<file path="src/rtl/shift_sequencer_if.sv">
// shift_sequencer_if: command and result signals between the ALU decoder and the shift sequencer
interface shift_sequencer_if #(
  parameter int WIDTH = 8,
  parameter int AMT_W = 3
);
  logic             start;
  logic [1:0]       mode;
  logic [AMT_W-1:0] amount;
  logic [WIDTH-1:0] x;
  logic             busy;
  logic             done;
  logic [WIDTH-1:0] f;
  logic             cout;
  logic             ovf;
  modport master (output start, mode, amount, x, input busy, done, f, cout, ovf);
  modport slave (input start, mode, amount, x, output busy, done, f, cout, ovf);
endinterface

</file>
<file path="src/rtl/shift_sequencer.sv">
// shift_sequencer: multi-cycle 1-bit-per-clock left shifter with LSL/ROL/ASL modes and sticky overflow
module shift_sequencer #(
  parameter int WIDTH = 8,
  parameter int AMT_W = 3
) (
  input logic               clk,
  input logic               rst,
  shift_sequencer_if.slave  bus
);
  localparam logic [1:0] ROL = 2'b01;
  localparam logic [1:0] ASL = 2'b10;
  typedef enum logic [1:0] {IDLE, SHIFT, DONE} state_t;
  state_t           state, state_nx;
  logic [AMT_W-1:0] cnt;
  logic [1:0]       mode_q;
  logic [WIDTH-1:0] f_q;
  logic             cout_q, ovf_q;
  logic             accept, msb, ovf_step;
  logic [WIDTH-1:0] f_nx;
  assign accept = state == IDLE && bus.start;
  assign msb = f_q[WIDTH-1];
  assign f_nx = {f_q[WIDTH-2:0], mode_q == ROL ? msb : 1'b0};
  assign ovf_step = mode_q == ASL && (f_q[WIDTH-1] ^ f_q[WIDTH-2]);
  // state register
  always_ff @(posedge clk)
    state <= rst ? IDLE : state_nx;
  // next state: a zero amount skips SHIFT; the last step (cnt<=1) completes
  always_comb
    state_nx = state == IDLE  ? (bus.start ? (bus.amount != '0 ? SHIFT : DONE) : IDLE) :
               state == SHIFT ? (cnt <= AMT_W'(1) ? DONE : SHIFT) :
               IDLE;
  // outputs decoded from state
  always_comb begin
    bus.busy = state == SHIFT;
    bus.done = state == DONE;
  end
  // datapath: load on accepted start, one step per SHIFT cycle, hold otherwise
  always_ff @(posedge clk)
    if (rst) begin
      f_q <= '0;
      cout_q <= 1'b0;
      ovf_q <= 1'b0;
      cnt <= '0;
      mode_q <= 2'b00;
    end else if (accept) begin
      f_q <= bus.x;
      cout_q <= 1'b0;
      ovf_q <= 1'b0;
      cnt <= bus.amount;
      mode_q <= bus.mode;
    end else if (state == SHIFT) begin
      f_q <= f_nx;
      cout_q <= msb;
      ovf_q <= ovf_q | ovf_step;
      cnt <= cnt != '0 ? cnt - 1'b1 : cnt;
    end
  assign bus.f = f_q;
  assign bus.cout = cout_q;
  assign bus.ovf = ovf_q;
endmodule
</file>
<file path="src/flat_wrapper.sv">
// flat-port wrapper written by rule: the top's interface ports become plain ports
module shift_sequencer_flat 
#(
  parameter int WIDTH = 8,
  parameter int AMT_W = 3
)
  (clk, rst, bus_start, bus_mode, bus_amount, bus_x, bus_busy, bus_done, bus_f, bus_cout, bus_ovf);
  shift_sequencer_if #(.WIDTH(WIDTH), .AMT_W(AMT_W)) bus_i ();
  input logic clk;
  input logic rst;
  input wire logic [$bits(bus_i.start)-1:0] bus_start;
  input wire logic [$bits(bus_i.mode)-1:0] bus_mode;
  input wire logic [$bits(bus_i.amount)-1:0] bus_amount;
  input wire logic [$bits(bus_i.x)-1:0] bus_x;
  output wire logic [$bits(bus_i.busy)-1:0] bus_busy;
  output wire logic [$bits(bus_i.done)-1:0] bus_done;
  output wire logic [$bits(bus_i.f)-1:0] bus_f;
  output wire logic [$bits(bus_i.cout)-1:0] bus_cout;
  output wire logic [$bits(bus_i.ovf)-1:0] bus_ovf;
  assign bus_i.start = bus_start;
  assign bus_i.mode = bus_mode;
  assign bus_i.amount = bus_amount;
  assign bus_i.x = bus_x;
  assign bus_busy = bus_i.busy;
  assign bus_done = bus_i.done;
  assign bus_f = bus_i.f;
  assign bus_cout = bus_i.cout;
  assign bus_ovf = bus_i.ovf;
  shift_sequencer #(.WIDTH(WIDTH), .AMT_W(AMT_W)) u_core (.clk(clk), .rst(rst), .bus(bus_i));
endmodule
</file>
<file path="config.mk">
export PLATFORM = ihp-sg13g2
export DESIGN_NAME = shift_sequencer_flat
export DESIGN_NICKNAME = d
export VERILOG_FILES = /design/src/rtl/shift_sequencer_if.sv /design/src/rtl/shift_sequencer.sv /design/src/flat_wrapper.sv
export SDC_FILE = /design/constraint.sdc
export NUM_CORES = 1
export LEC_CHECK = 0
export BUFFER_PORTS_ARGS = -buffer_cell sg13g2_buf_2
export CAP_MARGIN = 20
export CORE_MARGIN = 17
export CORE_UTILIZATION = 40
export CTS_CLUSTER_DIAMETER = 80
export DETAILED_ROUTE_END_ITERATION = 8
export SLEW_MARGIN = 20
export SYNTH_ARGS = -nofsm -noshare
export SYNTH_HDL_FRONTEND = slang
export SYNTH_SLANG_ARGS = --single-unit
</file>
<file path="constraint.sdc">
create_clock -name clk -period 1.05 [get_ports clk]
set_input_delay 0 -clock clk [delete_from_list [all_inputs] [get_ports clk]]
set_output_delay 0 -clock clk [all_outputs]
set_load 0.02 [all_outputs]
</file>
==> results of run 1 <==
==> worst register-to-register path, delay by kind of cell, from the launching register on <==
| kind | cells | stage delay (ns) |
|---|---|---|
| flip-flops | 1 | 0.28 |
| AND/OR/NAND/NOR | 2 | 0.21 |
| AO/OA/AOI/OAI | 1 | 0.14 |
| buffers and inverters | 2 | 0.20 |
==> registers in the layout, indices dropped and copies added, names as in the netlist <==
| name | count |
|---|---|
| u_core.cnt | 3 |
| u_core.mode_q | 2 |
| u_core.bus.ovf | 1 |
| u_core.bus.cout | 1 |
| u_core.bus.f | 8 |
| u_core.state | 2 |
==> what timing repair did <==
action | CTS | global route
gates resized for setup | 0 | 1
endpoints found under the hold margin | 7 | 1
setup buffers | 0 | 2
hold buffers | 5 | 1
endpoints found under the setup margin | 0 | 7
==> per-layer routing <==
metal	global-route usage	wire, µm
Metal4	0	242
Metal3	0.0867	1580
Metal2	0.145	1750
Metal5	0	0
==> per-stage QoR <==
step | utilization | std cells | hold WS [ns]
floorplan | - | 128 | 0.0527
global placement | 0.525 | 155 | 0.163
detailed placement | 0.525 | 155 | 0.164
CTS | 0.562 | 168 | 0.00644
global route | 0.571 | 171 | 0.00344
finish | 0.571 | 171 | 0.0177
==> cells in the final DEF, fill, tap and decap left out, drive strengths merged, types with 3 or more instances in the layout <==
cell type	netlist	layout
a21oi	29	29
o21ai	14	14
dfrbpq	17	17
inv	12	15
dlygate4sd3	0	6
tiehi	1	17
nand2	7	7
nor2b	3	3
nor2	3	3
nor3	3	3
buf	5	39
nand2b	3	3
==> final timing paths <==
| path | endpoint | slack (ns) |
|---|---|---|
| setup / recovery | u_core.bus.f[0] | 0.09 |
| hold / removal | u_core.bus.f[7] | 0.02 |
| setup reg to reg | u_core.bus.f[0] | 0.09 |
| hold reg to reg | u_core.bus.ovf | 0.30 |
==> kinds of logic after synthesis <==
family | count (synthesis) | share of synthesized area
AO/OA/AOI/OAI | 49 | 0.271
AND/OR/NAND/NOR | 26 | 0.138
flip-flops | 17 | 0.478
buffers and inverters | 17 | 0.0905
XOR/XNOR | 1 | 0.00833
multiplexers | 1 | 0.0104
other | 1 | 0.00416
==> power by group <==
part           total [mW]  switching (mW)  internal (mW)
Clock               0.260           0.157          0.103
Combinational       0.314           0.173          0.141
Sequential           1.01          0.0446          0.960
==> layout make-up <==
cell class / instances / area share
Sequential cell: 17 / 0.370
Multi-Input combinational cell: 77 / 0.331
Timing Repair Buffer: 40 / 0.186
Tie cell: 17 / 0.0548
Inverter: 12 / 0.0314
Clock buffer: 5 / 0.0201
Clock inverter: 3 / 0.00725
==> results.json, run 1 <==
{
  "wl_um": 3570,
  "fillers": 232,
  "vias_per_cell": 5.63,
  "drtPass1Iterations": 4,
  "cp_cell_sequence": "inv_4, buf_2, nand2_2, nand4_1, a221oi_1",
  "yosys_warnings": 1,
  "grt_use_total": 0.0561,
  "num_vias": 963,
  "ys_ff_latch": 17,
  "antenna_cells": 0,
  "rsz0062_at_grt": "false",
  "ant_nets": 0,
  "clk_pin_slew_ns": 0.05,
  "synth_area_leaders": "dfrbpq_1, a21oi_1, o21ai_1, buf_8, inv_1",
  "core_um2": 3950,
  "rr_worst_depth": 5,
  "cts-buffers-inserted": 5,
  "place_ws_ns": 0.0921,
  "worst_path_dominant_cell_family": "flip-flops",
  "path_class": "flop to flop",
  "timing.critical_path.from": "u_core.state[0]",
  "cts_sinks": 17,
  "ys.flop_type": "dfrbpq_1",
  "clock.fmax_mhz": 1040,
  "synth_top_area_share": 0.478,
  "synth_top_area_cell": "dfrbpq_1",
  "peakVddDrop_mv": 4.11,
  "power_density_nw_per_um2": 700,
  "area_delta_synth_final_pct": 29.2,
  "final_net_count": 186,
  "clk_latency_ns": 0.20,
  "worstHoldStart": "bus_x[7]",
  "synth.most_common_cell": "a21oi_1",
  "post_dp_cell_area_um2": 2070,
  "syn-cell-area_um2": 1740,
  "cp_slowest_cell": "dfrbpq_1",
  "htreeDepth": 2,
  "multiInputGateArea_um2": 746,
  "cap_violations": 0,
  "finalWorstSetupSlack_ns": 0.0924,
  "critPathLaunchType": "flop",
  "cp_max_fo": 8,
  "holdPathStages": 3,
  "outcome": "finished clean",
  "root_buffer": "buf_2",
  "p_leak_nw": 115,
  "tightest_slew_ns": 0.204,
  "syn_area_per_cell_um2": 15.6,
  "ios": 28,
  "synth.distinct_cells": 29,
  "finalPower_mw": 1.58,
  "hp-class": "input pin to flop",
  "die_w_um": 100,
  "cpPeakStageDelay_ns": 0.28,
  "worst_clock_skew_ns": 0.0105,
  "cts_tree": "built",
  "grt_pass1_vias": 950,
  "drtIter0Drc": 72,
  "final_period_minus_worst_setup_slack_ns": 0.958,
  "synth_common_cells": "a21oi_1, dfrbpq_1, o21ai_1, inv_1, nand2_1",
  "drv_fanout": 0,
  "row_count": 16,
  "antenna_found_initial": 0,
  "critPathRequiredTime_ns": 1.10,
  "die-area_um2": 10000,
  "fin_area_um2": 2250,
  "nWellTaps": 0,
  "tns_ns": 0,
  "setup.worst_path.end_class": "flop",
  "grt_first_pass_wirelength_um": 5730,
  "wire_per_inst_um": 20.9,
  "post-route-period-util": 0.912,
  "netlist_instances": 112,
  "die_y_um": 100,
  "drive_gt1_frac": 0.240,
  "ys_seq_area_frac": 0.478,
  "grt_max_degree": 9,
  "cp_num_buf_inv": 2,
  "finalSetupViolations": 0,
  "seq_area_um2": 833,
  "hold_violations": 0,
  "rr_startpoint": "u_core.state[0]",
  "drc": 0,
  "slew_headroom": 0.919,
  "dp_hpwl_um": 2760,
  "drv_slew": 0,
  "cp.arrival_ns": 1.01,
  "start_util": 0.442,
  "gp_congestion": 0.472,
  "worstSetupPathDepth": 5,
  "overflow": 0,
  "portBuffers": 27,
  "cts_buffer_depth": 2
}
No activity file was read; power rests on OpenSTA's default activity.
==> run 2, diff against run 1 <==
REMOVE_ABC_BUFFERS = 1   (was unset)
==> run 2 against run 1 <==
  * Final cell count down 0.58%
  * Total power down 0.96%
  * Critical path type unchanged
  * Setup slack worse by 0.0083 ns
  * Routed wire length down 6.5%
  * Utilization down 1.0 points
  * Largest cell class unchanged
  * Critical endpoint is now u_core.bus.f[1]
  * Critical path depth unchanged
  * Register-to-register slack about the same
==> results.json, run 2 (same netlist as run 1, synthesis figures left out) <==
{
  "grt_first_pass_wirelength_um": 5440,
  "drive_gt1_frac": 0.229,
  "drtPass1Iterations": 4,
  "finalSetupViolations": 0,
  "row_count": 16,
  "drv_slew": 0,
  "grt_max_degree": 9,
  "p_int_mw": 1.19,
  "grt_use_total": 0.0521,
  "cts_resized": 0,
  "clock.fmax_mhz": 1040,
  "nWellTaps": 0,
  "wl_um": 3340,
  "clk_latency_ns": 0.20,
  "gp_congestion": 0.482,
  "power_switching_mw": 0.371,
  "stdcell_count": 170,
  "cts_buffer_depth": 2,
  "swShare": 0.238,
  "cts_tree": "built",
  "cp.arrival_ns": 1.03,
  "die-area_um2": 10000,
  "worst_path_dominant_cell_family": "simple AND/OR/NAND/NOR gates",
  "rsz0062_at_grt": "false",
  "power_density_nw_per_um2": 706,
  "fillers": 231,
  "cpPeakStageDelay_ns": 0.25,
  "outcome": "finished clean",
  "vias_per_cell": 5.19,
  "p_leak_nw": 118,
  "worst_clock_skew_ns": 0.0102,
  "drtIter0Drc": 44,
  "grt_pass1_vias": 950,
  "clk_pin_slew_ns": 0.06,
  "critPathRequiredTime_ns": 1.12,
  "area_delta_synth_final_pct": 27.0,
  "slew_headroom": 0.925,
  "final_net_count": 185,
  "drc": 0,
  "tns_ns": 0,
  "htreeDepth": 2,
  "final_period_minus_worst_setup_slack_ns": 0.966,
  "largest_register_ffs": 8,
  "fin_area_um2": 2210,
  "setup.worst_path.end_class": "flop",
  "cts-buffers-inserted": 5,
  "final_common_cell": "buf_2",
  "cp_max_fo": 8,
  "cp_common_cell": "a21oi_1",
  "ant_nets": 0,
  "dpl.cell_count": 157,
  "cts_sinks": 17,
  "mostFrequentLayoutCells": "buf_2, a21oi_1, dfrbpq_1, tiehi",
  "tightest_slew_ns": 0.189,
  "p_seq_frac": 0.642,
  "peakVddDrop_mv": 3.65,
  "num_vias": 883,
  "seq_area_um2": 833,
  "cp_slowest_cell": "dfrbpq_1",
  "wire_per_inst_um": 19.6,
  "ios": 28,
  "clockPowerShare": 0.169,
  "overflow": 0,
  "cp_num_buf_inv": 1,
  "die_y_um": 100,
  "share_comb_of_total_power": 0.188,
  "dp_hpwl_um": 2650,
  "cp_cell_sequence": "nand2b_1, nor2_2, buf_2, a21oi_1, a21oi_1",
  "antenna_cells": 0,
  "multiInputGateArea_um2": 746,
  "root_buffer": "buf_2",
  "critPathLaunchType": "flop",
  "portBuffers": 27,
  "cap_violations": 0,
  "core_um2": 3950,
  "antenna_found_initial": 0,
  "start_util": 0.442,
  "hp-class": "input pin to flop",
  "path_class": "flop to flop",
  "post_dp_cell_area_um2": 2070,
  "drv_fanout": 0,
  "post-route-period-util": 0.920,
  "die_w_um": 100,
  "hold_violations": 0
}
run 2: through the flow:
stage	setup WS, ns	power, mW	hold slack [ns]	utilization
detailed placement	0.110	1.30	0.167	0.524
finish	0.0841	1.56	0.0109	0.561
CTS	0.0828	1.57	0.00272	0.552
global route	0.00743	1.65	0.00728	0.561
floorplan	0.228	1.19	0.0527	-
global placement	0.165	1.30	0.163	0.524
run 2: final timing paths:
kind / start / end / slack [ns] / cells past startpoint
setup / recovery: u_core.state[1] / u_core.bus.f[1] / 0.08 / 5
hold / removal: bus_x[7] / u_core.bus.f[7] / 0.01 / 3
setup reg to reg: u_core.state[1] / u_core.bus.f[1] / 0.08 / 5
hold reg to reg: u_core.bus.ovf / u_core.bus.ovf / 0.30 / 2
run 2: worst reg2reg max path, stage by stage, from the launching register on:
cell and delay, ns:
dfrbpq_1 0.25, nand2b_1 0.13, nor2_2 0.13, buf_2 0.16, a21oi_1 0.08, a21oi_1 0.09
run 2: what timing repair did:
| item | in CTS | in global routing |
|---|---|---|
| hold buffers | 3 | 2 |
| endpoints found under the hold margin | 5 | 2 |
| setup buffers | 0 | 0 |
run 2: final cells by class:
type	count	area share
clock buffer	5	0.0205
clock inverter	3	0.00738
inverter	12	0.0320
multi-input combinational	77	0.337
sequential	17	0.376
tie	17	0.0557
timing repair buffer	39	0.171
run 2: power by group through the flow:
stage                     clock network, mW  logic (mW)  registers (mW)
after global routing                  0.305       0.330            1.01
after floorplan                           0       0.163            1.03
after detailed placement                  0       0.284            1.02
after global placement                    0       0.283            1.02
final                                 0.265       0.294            1.00
after CTS                             0.274       0.292            1.01
run 2: layer usage:
| layer | track usage | vias to the layer above | part of all wire | wire length [µm] |
|---|---|---|---|---|
| Metal1 | - | 496 | - | - |
| Metal2 | 0.126 | 379 | 0.53 | 1760 |
| Metal3 | 0.0867 | 8 | 0.46 | 1540 |
| Metal4 | 0 | 0 | 0.014 | 47 |
| Metal5 | 0 | - | 0 | 0 |
==> run 3, diff against run 2 <==
HOLD_SLACK_MARGIN = 0.03   (was unset)
==> run 3 against run 2 <==
  * Sequential power hardly changed
  * Via count is 4.0% higher
  * Sequential share of layout area is 2.1 points lower
  * Utilization is 3.3 points higher
  * Routed wire length is 2.6% higher
  * Combinational power is 6% higher
  * First-iteration DRC count stayed put
  * Die area stayed put
  * Final area is 5.9% higher
  * Critical endpoint unchanged
  * Largest cell class unchanged
  * Highest routed layer unchanged
==> results.json, run 3 (same netlist as run 1, synthesis figures left out) <==
{
  "outcome": "finished clean",
  "peakVddDrop_mv": 3.00,
  "cts-buffers-inserted": 5,
  "dp_hpwl_um": 2650,
  "core_um2": 3950,
  "slew_headroom": 0.925,
  "drv_fanout": 0,
  "die_w_um": 100,
  "cap_violations": 0,
  "die-area_um2": 10000,
  "num_vias": 918,
  "root_buffer": "buf_2",
  "ant_nets": 0,
  "drv_slew": 0,
  "power_density_nw_per_um2": 675,
  "largest_register_ffs": 8,
  "antenna_found_initial": 0,
  "grt_use_total": 0.0537,
  "endpoint": "u_core.bus.f[1]",
  "area_delta_synth_final_pct": 34.4,
  "cts_setup_buffers": 0,
  "grt_first_pass_wirelength_um": 5620,
  "worst_clock_skew_ns": 0.0113,
  "start_util": 0.442,
  "finalSetupViolations": 0,
  "ios": 28,
  "overflow": 0,
  "antenna_cells": 0,
  "rr_startpoint": "u_core.state[1]",
  "post-route-period-util": 0.916,
  "vias_per_cell": 5.16,
  "final_period_minus_worst_setup_slack_ns": 0.962,
  "drtPass1Iterations": 4,
  "setup.worst_path.end_class": "flop",
  "wl_um": 3430,
  "hp-class": "input pin to flop",
  "drtIter0Drc": 44,
  "portBuffers": 27,
  "fin_area_um2": 2340,
  "final_net_count": 193,
  "rr_worst_depth": 5,
  "clk_pin_slew_ns": 0.07,
  "nWellTaps": 0,
  "path_class": "flop to flop",
  "row_count": 16,
  "clk_latency_ns": 0.20,
  "critPathLaunchType": "flop",
  "cts_sinks": 17,
  "wire_per_inst_um": 19.2,
  "final_common_cell": "buf_2",
  "drc": 0,
  "cp.arrival_ns": 1.03,
  "die_y_um": 100,
  "tightest_slew_ns": 0.189,
  "cts_tree": "built",
  "timing.rr.end": "u_core.bus.f[1]",
  "drive_gt1_frac": 0.219,
  "gp_congestion": 0.482,
  "clock.fmax_mhz": 1040,
  "rsz0062_at_grt": "false",
  "cp_max_fo": 8,
  "p_leak_nw": 113,
  "post_dp_cell_area_um2": 2070,
  "timing.critical_path.from": "u_core.state[1]",
  "mostFrequentLayoutCells": "buf_2, a21oi_1, dfrbpq_1, tiehi",
  "grt_max_degree": 9,
  "critPathRequiredTime_ns": 1.12,
  "tns_ns": 0,
  "hold_violations": 0,
  "cts_buffer_depth": 2,
  "grt_pass1_vias": 997,
  "fillers": 220,
  "ff2ff_setup_slack_ns": 0.09,
  "htreeDepth": 2
}
==> run 3: how the worst min path moves through the flow <==
stage                   from                to  slack (ns)  cells after the start
6_report       bus_amount[0]     u_core.cnt[0]        0.05                      3
5_1_grt        bus_amount[0]     u_core.cnt[0]        0.03                      3
4_1_cts        bus_amount[0]     u_core.cnt[0]        0.05                      3
3_5_place_dp             rst  u_core.mode_q[1]        0.17                      2
3_3_place_gp             rst  u_core.mode_q[0]        0.16                      2
2_1_floorplan            rst  u_core.mode_q[0]        0.05                      1
==> run 3: layout make-up <==
class                           count  area (µm²)  area share
Clock buffer                        5        45.4      0.0193
Sequential cell                    17         833       0.355
Inverter                           12        70.8      0.0302
Clock inverter                      3        16.3     0.00697
Multi-Input combinational cell     77         746       0.318
Tie cell                           17         123      0.0526
Timing Repair Buffer               47         510       0.217
==> run 3: what timing repair did <==
| item | CTS | global route |
|---|---|---|
| gates resized for setup | 0 | 0 |
| endpoints found under the hold margin | 14 | 0 |
| hold buffers | 13 | 0 |
==> run 3: metal layers <==
metal | up-vias | share of wire | global-route usage | wire length (µm)
Metal1 | 512 | - | - | -
Metal2 | 391 | 0.53 | 0.133 | 1810
Metal3 | 15 | 0.45 | 0.0874 | 1550
Metal4 | 0 | 0.021 | 0 | 72
Metal5 | - | 0 | 0 | 0
==> run 3: worst max-delay path: stages (launching register included) <==
cell and delay (ns):
dfrbpq_1 0.25, nand2b_1 0.13, nor2_2 0.13, buf_2 0.16
a21oi_1 0.08, a21oi_1 0.09
==> run 3: per-stage QoR <==
| step | hold WS [ns] | instances | power, mW | util | setup WS, ns |
|---|---|---|---|---|---|
| final | 0.0508 | 178 | 1.58 | 0.594 | 0.0881 |
| after global routing | 0.0310 | 178 | 1.66 | 0.594 | 0.00537 |
| after CTS | 0.0456 | 178 | 1.59 | 0.594 | 0.0828 |
| after detailed placement | 0.167 | 157 | 1.30 | 0.524 | 0.110 |
| after global placement | 0.163 | 157 | 1.30 | 0.524 | 0.165 |
| after floorplan | 0.0527 | 123 | 1.19 | - | 0.228 |
==> run 3: power by group <==
| part | total [mW] | switching (mW) | internal [mW] |
|---|---|---|---|
| registers | 1.00 | 0.0447 | 0.960 |
| logic | 0.313 | 0.169 | 0.144 |
| clock network | 0.265 | 0.161 | 0.103 |
| total | 1.58 | 0.375 | 1.21 |
